===== config.mk =====
export PLATFORM = ihp-sg13g2
export DESIGN_NAME = fp_div_rm
export DESIGN_NICKNAME = d
export VERILOG_FILES = /design/src/rtl/fp_div_pkg.sv /design/src/rtl/fp_div_unpack.sv /design/src/rtl/fp_div_rm.sv
export SDC_FILE = /design/constraint.sdc
export NUM_CORES = 1
export LEC_CHECK = 0
export BUFFER_PORTS_ARGS = -buffer_cell sg13g2_buf_2
export CAP_MARGIN = 20
export CORE_MARGIN = 35
export CORE_UTILIZATION = 50
export CTS_BUF_LIST = sg13g2_buf_8
export DETAILED_ROUTE_END_ITERATION = 6
export GPL_TIMING_DRIVEN = 0
export PLACE_DENSITY_LB_ADDON = 0.08
export SKIP_CTS_REPAIR_TIMING = 1
export SLEW_MARGIN = 20
export SYNTH_ARGS = -nofsm -noshare
export SYNTH_HDL_FRONTEND = slang
export SYNTH_SLANG_ARGS = --single-unit

===== constraint.sdc =====
create_clock -name CLK -period 5.71 [get_ports CLK]
set_clock_uncertainty 0.1 [all_clocks]
set_input_delay 1.713 -clock CLK [delete_from_list [all_inputs] [get_ports CLK]]
set_output_delay 1.713 -clock CLK [all_outputs]
set_load 0.05 [all_outputs]

===== src/rtl/fp_div_pkg.sv =====
// Shared types and format-derived constants for the iterative FP divider.
package fp_div_pkg;

  typedef enum logic [1:0] {
    RM_RNE = 2'b00,
    RM_RTZ = 2'b01,
    RM_RDN = 2'b10,
    RM_RUP = 2'b11
  } rm_t;

  typedef enum logic [2:0] {
    CLS_ZERO,
    CLS_SUB,
    CLS_NORM,
    CLS_INF,
    CLS_QNAN,
    CLS_SNAN
  } fp_class_t;

  typedef enum logic [2:0] {
    S_IDLE,
    S_PRE,
    S_ITER,
    S_ROUND,
    S_DONE
  } state_t;

  typedef struct packed {
    logic nv;
    logic dz;
    logic of;
    logic uf;
    logic nx;
  } fp_flags_t;

  function automatic int fp_bias(input int ew);
    return (1 << (ew - 1)) - 1;
  endfunction

  function automatic logic [31:0] fp_qnan(input int ew, input int mw);
    return (((32'd1 << ew) - 32'd1) << mw) | (32'd1 << (mw - 1));
  endfunction

  function automatic logic [31:0] fp_max_norm(input int ew, input int mw);
    return (((32'd1 << ew) - 32'd2) << mw) | ((32'd1 << mw) - 32'd1);
  endfunction

endpackage


===== src/rtl/fp_div_unpack.sv =====
// Combinational operand classify; subnormals are normalised so sig always has its MSB set,
// with the exponent going to zero or negative for them.
module fp_div_unpack import fp_div_pkg::*; #(
  parameter int EXP_WIDTH = 8,
  parameter int MANT_WIDTH = 7,
  localparam int WIDTH = EXP_WIDTH + MANT_WIDTH + 1
) (
  input  logic [WIDTH-1:0]            op,
  input  logic                        ftz,
  output fp_class_t                   cls,
  output logic                        sign,
  output logic signed [EXP_WIDTH+1:0] exp,
  output logic [MANT_WIDTH:0]         sig
);

  logic [EXP_WIDTH-1:0]  e;
  logic [MANT_WIDTH-1:0] f;
  int                    lz;
  logic                  found;

  assign sign = op[WIDTH-1];
  assign e    = op[WIDTH-2:MANT_WIDTH];
  assign f    = op[MANT_WIDTH-1:0];

  always_comb begin
    lz    = 0;
    found = 1'b0;
    for (int i = MANT_WIDTH - 1; i >= 0; i--) begin
      if (!found) begin
        if (f[i]) found = 1'b1;
        else      lz = lz + 1;
      end
    end
  end

  always_comb begin
    cls = CLS_NORM;
    exp = $signed({2'b00, e});
    sig = {1'b1, f};
    if (e == '1) begin
      if (f == '0)              cls = CLS_INF;
      else if (f[MANT_WIDTH-1]) cls = CLS_QNAN;
      else                      cls = CLS_SNAN;
    end else if (e == '0) begin
      if (f == '0 || ftz) begin
        cls = CLS_ZERO;
      end else begin
        // value = f * 2^(1-bias-mw): shifting the leading one to the MSB costs lz+1 exponent steps
        cls = CLS_SUB;
        exp = -((EXP_WIDTH + 2)'(lz));
        sig = {1'b0, f} << (lz + 1);
      end
    end
  end

endmodule


===== src/rtl/fp_div_rm.sv =====
// Iterative restoring FP divider with rounding modes, subnormals, IEEE flags and tag passthrough.
// One op in flight: MANT_WIDTH+5 cycles normal, 2 cycles specials; result held in DONE until ready_out.
module fp_div_rm import fp_div_pkg::*; #(
  parameter int EXP_WIDTH = 8,
  parameter int MANT_WIDTH = 7,
  parameter int TAG_WIDTH = 4,
  localparam int WIDTH = EXP_WIDTH + MANT_WIDTH + 1
) (
  input  logic                 CLK,
  input  logic                 RST,
  input  logic                 valid_in,
  output logic                 ready_in,
  input  logic [WIDTH-1:0]     operand1,
  input  logic [WIDTH-1:0]     operand2,
  input  logic [1:0]           rm,
  input  logic                 ftz_en,
  input  logic [TAG_WIDTH-1:0] tag_in,
  output logic                 valid_out,
  input  logic                 ready_out,
  output logic [WIDTH-1:0]     result,
  output logic [4:0]           flags,
  output logic [TAG_WIDTH-1:0] tag_out
);

  localparam int QW = MANT_WIDTH + 3;
  localparam int XW = EXP_WIDTH + 3;
  localparam int CW = $clog2(QW + 1);

  localparam logic [WIDTH-1:0]     QNAN    = WIDTH'(fp_qnan(EXP_WIDTH, MANT_WIDTH));
  localparam logic [WIDTH-2:0]     MAX_MAG = (WIDTH - 1)'(fp_max_norm(EXP_WIDTH, MANT_WIDTH));
  localparam logic [WIDTH-2:0]     INF_MAG = {{EXP_WIDTH{1'b1}}, {MANT_WIDTH{1'b0}}};
  localparam logic signed [XW-1:0] BIAS_X  = XW'(fp_bias(EXP_WIDTH));
  localparam logic signed [XW-1:0] EMAX_X  = XW'((1 << EXP_WIDTH) - 1);
  localparam logic signed [XW-1:0] ONE_X   = XW'(1);
  localparam logic signed [XW-1:0] ZERO_X  = XW'(0);
  localparam logic [XW-1:0]        SH_MAX  = XW'(MANT_WIDTH + 2);

  state_t state, state_nxt;

  logic [WIDTH-1:0]      op1_q, op2_q;
  rm_t                   rm_q;
  logic                  ftz_q;
  logic [TAG_WIDTH-1:0]  tag_q;
  logic                  sign_q;
  logic signed [XW-1:0]  exp_q;
  logic [QW-1:0]         rem_q, quo_q;
  logic [MANT_WIDTH:0]   div_q;
  logic [CW-1:0]         cnt_q;
  logic                  spec_q;
  logic [WIDTH-1:0]      spec_res_q, result_q;
  fp_flags_t             spec_fl_q, flags_q;

  fp_class_t                   cls1, cls2;
  logic                        s1, s2;
  logic signed [EXP_WIDTH+1:0] e1, e2;
  logic [MANT_WIDTH:0]         m1, m2;

  fp_div_unpack #(.EXP_WIDTH(EXP_WIDTH), .MANT_WIDTH(MANT_WIDTH)) u_unpack1 (
    .op(op1_q), .ftz(ftz_q), .cls(cls1), .sign(s1), .exp(e1), .sig(m1)
  );
  fp_div_unpack #(.EXP_WIDTH(EXP_WIDTH), .MANT_WIDTH(MANT_WIDTH)) u_unpack2 (
    .op(op2_q), .ftz(ftz_q), .cls(cls2), .sign(s2), .exp(e2), .sig(m2)
  );

  logic accept;
  assign ready_in  = (state == S_IDLE) && !RST;
  assign accept    = valid_in && ready_in;
  assign valid_out = (state == S_DONE);
  assign result    = result_q;
  assign flags     = flags_q;
  assign tag_out   = tag_q;

  // Special-operand detection, evaluated in PRE
  logic       spec;
  logic [WIDTH-1:0] spec_res;
  fp_flags_t  spec_fl;
  logic       sgn, nan1, nan2, z1, z2, i1, i2;

  always_comb begin
    sgn      = s1 ^ s2;
    nan1     = (cls1 == CLS_QNAN) || (cls1 == CLS_SNAN);
    nan2     = (cls2 == CLS_QNAN) || (cls2 == CLS_SNAN);
    z1       = (cls1 == CLS_ZERO);
    z2       = (cls2 == CLS_ZERO);
    i1       = (cls1 == CLS_INF);
    i2       = (cls2 == CLS_INF);
    spec     = 1'b1;
    spec_res = QNAN;
    spec_fl  = '0;
    if (nan1 || nan2) begin
      spec_fl.nv = (cls1 == CLS_SNAN) || (cls2 == CLS_SNAN);
    end else if ((z1 && z2) || (i1 && i2)) begin
      spec_fl.nv = 1'b1;
    end else if (i1) begin
      spec_res = {sgn, INF_MAG};
    end else if (z2) begin
      spec_res   = {sgn, INF_MAG};
      spec_fl.dz = 1'b1;
    end else if (i2 || z1) begin
      spec_res = {sgn, {(WIDTH-1){1'b0}}};
    end else begin
      spec = 1'b0;
    end
  end

  logic                 lt;
  logic signed [XW-1:0] exp_pre;
  logic                 ge;
  logic [QW-1:0]        diff, rem_nxt;

  always_comb begin
    lt      = (m1 < m2);
    exp_pre = XW'(e1) - XW'(e2) + BIAS_X - (lt ? ONE_X : ZERO_X);
    ge      = (rem_q >= {2'b00, div_q});
    diff    = rem_q - {2'b00, div_q};
    rem_nxt = ge ? diff : rem_q;
  end

  // Rounding: subnormal and normal results share one {exp,frac}+inc adder so carries cross naturally
  logic                  tiny, pre_ovf, ovf, inexact, inc, g, r, st, sticky0;
  logic [XW-1:0]         shamt;
  logic [QW-1:0]         mask;
  logic [QW-2:0]         m_d;
  logic [EXP_WIDTH-1:0]  efield;
  logic [MANT_WIDTH-1:0] frac;
  logic [WIDTH-2:0]      sum;
  logic [WIDTH-1:0]      rnd_res;
  fp_flags_t             rnd_fl;

  always_comb begin
    sticky0 = |rem_q;
    tiny    = (exp_q <= ZERO_X);
    pre_ovf = (exp_q >= EMAX_X);
    shamt   = ONE_X - exp_q;
    mask    = ~({QW{1'b1}} << shamt);
    m_d     = (QW - 1)'(quo_q >> shamt);
    efield  = exp_q[EXP_WIDTH-1:0];
    frac    = quo_q[QW-2:2];
    g       = quo_q[1];
    r       = quo_q[0];
    st      = sticky0;
    if (tiny && !ftz_q) begin
      efield = '0;
      if (shamt >= SH_MAX) begin
        frac = '0;
        g    = 1'b0;
        r    = 1'b0;
        st   = sticky0 | (|quo_q);
      end else begin
        frac = m_d[QW-2:2];
        g    = m_d[1];
        r    = m_d[0];
        st   = sticky0 | (|(quo_q & mask));
      end
    end
    inexact = g | r | st;
    case (rm_q)
      RM_RNE:  inc = g & (r | st | frac[0]);
      RM_RDN:  inc = sign_q & inexact;
      RM_RUP:  inc = !sign_q & inexact;
      default: inc = 1'b0;
    endcase
    sum = {efield, frac} + {{(WIDTH-2){1'b0}}, inc};
    ovf = !tiny && (pre_ovf || (sum[WIDTH-2:MANT_WIDTH] == '1));

    rnd_fl = '0;
    if (tiny && ftz_q) begin
      rnd_res   = {sign_q, {(WIDTH-1){1'b0}}};
      rnd_fl.uf = 1'b1;
      rnd_fl.nx = 1'b1;
    end else if (ovf) begin
      case (rm_q)
        RM_RTZ:  rnd_res = {sign_q, MAX_MAG};
        RM_RDN:  rnd_res = {sign_q, sign_q ? INF_MAG : MAX_MAG};
        RM_RUP:  rnd_res = {sign_q, sign_q ? MAX_MAG : INF_MAG};
        default: rnd_res = {sign_q, INF_MAG};
      endcase
      rnd_fl.of = 1'b1;
      rnd_fl.nx = 1'b1;
    end else begin
      rnd_res   = {sign_q, sum};
      rnd_fl.uf = tiny & inexact;
      rnd_fl.nx = inexact;
    end
  end

  always_comb begin
    state_nxt = state;
    case (state)
      S_IDLE:  if (accept) state_nxt = S_PRE;
      S_PRE:   state_nxt = spec ? S_ROUND : S_ITER;
      S_ITER:  if (cnt_q == CW'(QW - 1)) state_nxt = S_ROUND;
      S_ROUND: state_nxt = S_DONE;
      S_DONE:  if (ready_out) state_nxt = S_IDLE;
      default: state_nxt = S_IDLE;
    endcase
  end

  always_ff @(posedge CLK) begin
    if (RST) begin
      state      <= S_IDLE;
      op1_q      <= '0;
      op2_q      <= '0;
      rm_q       <= RM_RNE;
      ftz_q      <= 1'b0;
      tag_q      <= '0;
      sign_q     <= 1'b0;
      exp_q      <= '0;
      rem_q      <= '0;
      quo_q      <= '0;
      div_q      <= '0;
      cnt_q      <= '0;
      spec_q     <= 1'b0;
      spec_res_q <= '0;
      spec_fl_q  <= '0;
      result_q   <= '0;
      flags_q    <= '0;
    end else begin
      state <= state_nxt;
      case (state)
        S_IDLE: if (accept) begin
          op1_q <= operand1;
          op2_q <= operand2;
          rm_q  <= rm_t'(rm);
          ftz_q <= ftz_en;
          tag_q <= tag_in;
        end
        S_PRE: begin
          spec_q     <= spec;
          spec_res_q <= spec_res;
          spec_fl_q  <= spec_fl;
          sign_q     <= sgn;
          exp_q      <= exp_pre;
          rem_q      <= lt ? {1'b0, m1, 1'b0} : {2'b00, m1};
          div_q      <= m2;
          quo_q      <= '0;
          cnt_q      <= '0;
        end
        S_ITER: begin
          rem_q <= {rem_nxt[QW-2:0], 1'b0};
          quo_q <= {quo_q[QW-2:0], ge};
          cnt_q <= cnt_q + CW'(1);
        end
        S_ROUND: begin
          result_q <= spec_q ? spec_res_q : rnd_res;
          flags_q  <= spec_q ? spec_fl_q : rnd_fl;
        end
        default: ;
      endcase
    end
  end

endmodule


==> results.yml <==
status:
  status: "complete, but fails checks"
  violations: "max-fanout violations"
sta:
  worstMarginPinSlew_ns: 0.618
  rsz0062_at_grt: "false"
  fmax_mhz: 251
  finalHoldViolCount: 0
  slew_viol_final: 0
  setup_viol: 0
  min_period_ns: 3.98
  fin_setup_tns_ns: 0
  fanout_violations: 1
  finalCritPeriodShare: 0.698
  max_slew_margin: 0.753
detailed_routing:
  antenna_left: 0
  routed.top_layer: "Metal5"
  dr.pass1.iters: 5
  wl_metal3_mm: 16.8
  drtIter0Drc: 621
  routedWlPerCell_um: 26.0
  drc: 0
  wl_metal2_mm: 19.2
  vias: 9407
  vias_per_cell: 6.29
  drt-total-wl_mm: 38.9
  metal4_length_mm: 2.84
placed_design:
  io_buffers: 69
  hpwl_mm: 31.8
  placedCellCount: 1478
  gp_congestion: 0.504
floorplanning:
  die_h_um: 249
  die_width_um: 249
  die_area_um2: 62000
  io_pins: 70
  initial_utilization: 0.516
  tap_cells: 0
  fp-row-count: 46
  core_area_um2: 31000
cts:
  htree_levels: 4
  cts-root-buf: "buf_8"
  insertion_delay_ns: 0.25
  cts_buffers: 17
  clk_pin_slew_ns: 0.03
  cts_tree: "done"
  clkSinkCount: 112
  clock_path_buffers: 2
global_routing:
  groute.usage.overall: 0.0825
  grt_pass1_wl_mm: 60.5
  grt_max_degree: 17
  antenna_found_initial: 0
  grt_pass1_vias: 9206
  grt_overflow: 0
finish:
  finalNetCount: 1540
  diodes: 0
  finalCoreUtilization: 0.595
  layout_common_cells: "buf_1, nand2_1, nor2_1, o21ai_1"
  layout-drive-gt1-share: 0.0863
  stdcell_count: 1495
  layout_commonest_cell: "buf_1"
  area_growth_pct: 15.4
power_and_ir_drop:
  peakVddDrop_mv: 12.5
  seq_power_share: 0.457
  p_int_mw: 1.76
  pwr-share-comb: 0.380
  power.leakage_nw: 844
  p_sw_uw: 797
  p_total_mw: 2.56
  p_sw_frac: 0.311
  power.density_nw_per_um2: 138
  pwr-share-clk: 0.163
worst_setup_path:
  timing.rr.end: "result[14]"
  critPathLaunchType: "input pin"
  r2r_setup_slack_ns: 2.42
  critPathKind: "in -> out"
  reg2reg_from: "exp_q[0]"
  crit_arrival_ns: 2.17
  path_common_cell: "buf_2"
  rr_worst_depth: 24
  worstPathCellList: "buf_2 -> nor4_1 -> buf_2"
  crit_required_ns: 3.90
  crit_fanout: 3
  slowest_delay_ns: 0.21
  crit_slowest_cell: "buf_2"
  end_kind: "output port"
synth:
  synthCells: 1211
  synth.area.top_cells: "dfrbpq_1, o21ai_1, nand2_1"
  ys_seq_area_frac: 0.342
  syn_area_um2: 16000
  synth_cell_types: 36
  synth_ff_type: "dfrbpq_1"
  netlist.area_leader.share: 0.342
  synth_top_cell_by_area: "dfrbpq_1"
  synth-seq-cells: 112
  ys_warn_count: 1
  syn_avg_cell_area_um2: 13.2
min_path:
  hold_depth: 2
  hp-class: "reg -> reg"
  min_to: "result[5]"
  min_from: "result[5]"
run:
  maxCapViolCount: 0
-- worst max path at each step --
stage | start | slack [ns] | end | cells past startpoint
6_report | RST | 1.73 | ready_in | 3
5_1_grt | RST | 1.69 | ready_in | 3
4_1_cts | RST | 1.74 | ready_in | 3
3_5_place_dp | RST | 1.75 | ready_in | 3
3_3_place_gp | RST | 1.73 | ready_in | 3
2_1_floorplan | RST | 1.51 | ready_in | 1
-- power by group through the flow --
stage               registers, mW  logic, mW  clock network, mW
floorplan                    1.18      0.715                  0
global placement             1.18      0.909                  0
global route                 1.17       1.07              0.456
detailed placement           1.18      0.956                  0
CTS                          1.17      0.961              0.428
finish                       1.17      0.973              0.417
-- cells in the mapped netlist (3+ instances only) --
cell type	number
and4_1	4
or2_1	17
a22oi_1	35
o21ai_1	120
nand2_1	135
a21oi_1	99
nand4_1	19
buf_8	3
nor4_1	18
nand3_1	38
and2_1	24
nor2b_1	23
dfrbpq_1	112
buf_4	16
or4_1	6
or3_1	4
nand3b_1	9
nand2b_1	19
buf_1	93
inv_1	45
mux4_1	4
a221oi_1	29
nor3_1	64
xor2_1	15
xnor2_1	27
nor4_2	3
mux2_1	24
and3_1	11
a21o_1	46
nor2_1	127
buf_2	13
nor3_2	5
-- registers in the layout (all words and copies together) (netlist names) --
name        flops
op1_q          16
op2_q          16
result         16
exp_q          10
quo_q          10
rem_q          10
div_q           8
flags           5
cnt_q           4
tag_out         4
spec_res_q      3
state           3
rm_q            2
spec_fl_q       2
ftz_q           1
sign_q          1
spec_q          1
-- stage by stage --
stage	setup WS, ns	area (µm²)	hold WS (ns)
after floorplan	1.51	16800	0.180
after global placement	1.73	17500	0.174
after detailed placement	1.75	18100	0.176
after CTS	1.74	18500	0.187
after global routing	1.69	18500	0.202
final	1.73	18500	0.181
-- layout make-up --
cell class / instances / area, µm²
Tie cell: 112 / 813
Fill cell: 1812 / 12600
Multi-Input combinational cell: 928 / 9190
Inverter: 45 / 245
Buffer: 125 / 1100
Sequential cell: 112 / 5490
Clock buffer: 17 / 401
Timing Repair Buffer: 156 / 1260
-- metal layers --
metal / track usage / vias to the layer above
Metal3: 0.128 / 409
Metal2: 0.206 / 4231
Metal4: 0.00414 / 2
Metal1: - / 4765
Metal5: 0 / -
-- logic make-up after synthesis --
group / after synthesis / share of synthesized area
flip-flops: 112 / 0.342
AO/OA/AOI/OAI: 330 / 0.211
XOR/XNOR: 42 / 0.0381
other: 1 / 0.000453
buffers and inverters: 170 / 0.0837
AND/OR/NAND/NOR: 528 / 0.287
multiplexers: 28 / 0.0367
-- worst max-delay path: cells and delay by family --
family                 cells  cell delay, ns
and+or+nand+nor            1            0.18
buffers and inverters      2            0.28
Power figures use the tool's default switching activity.
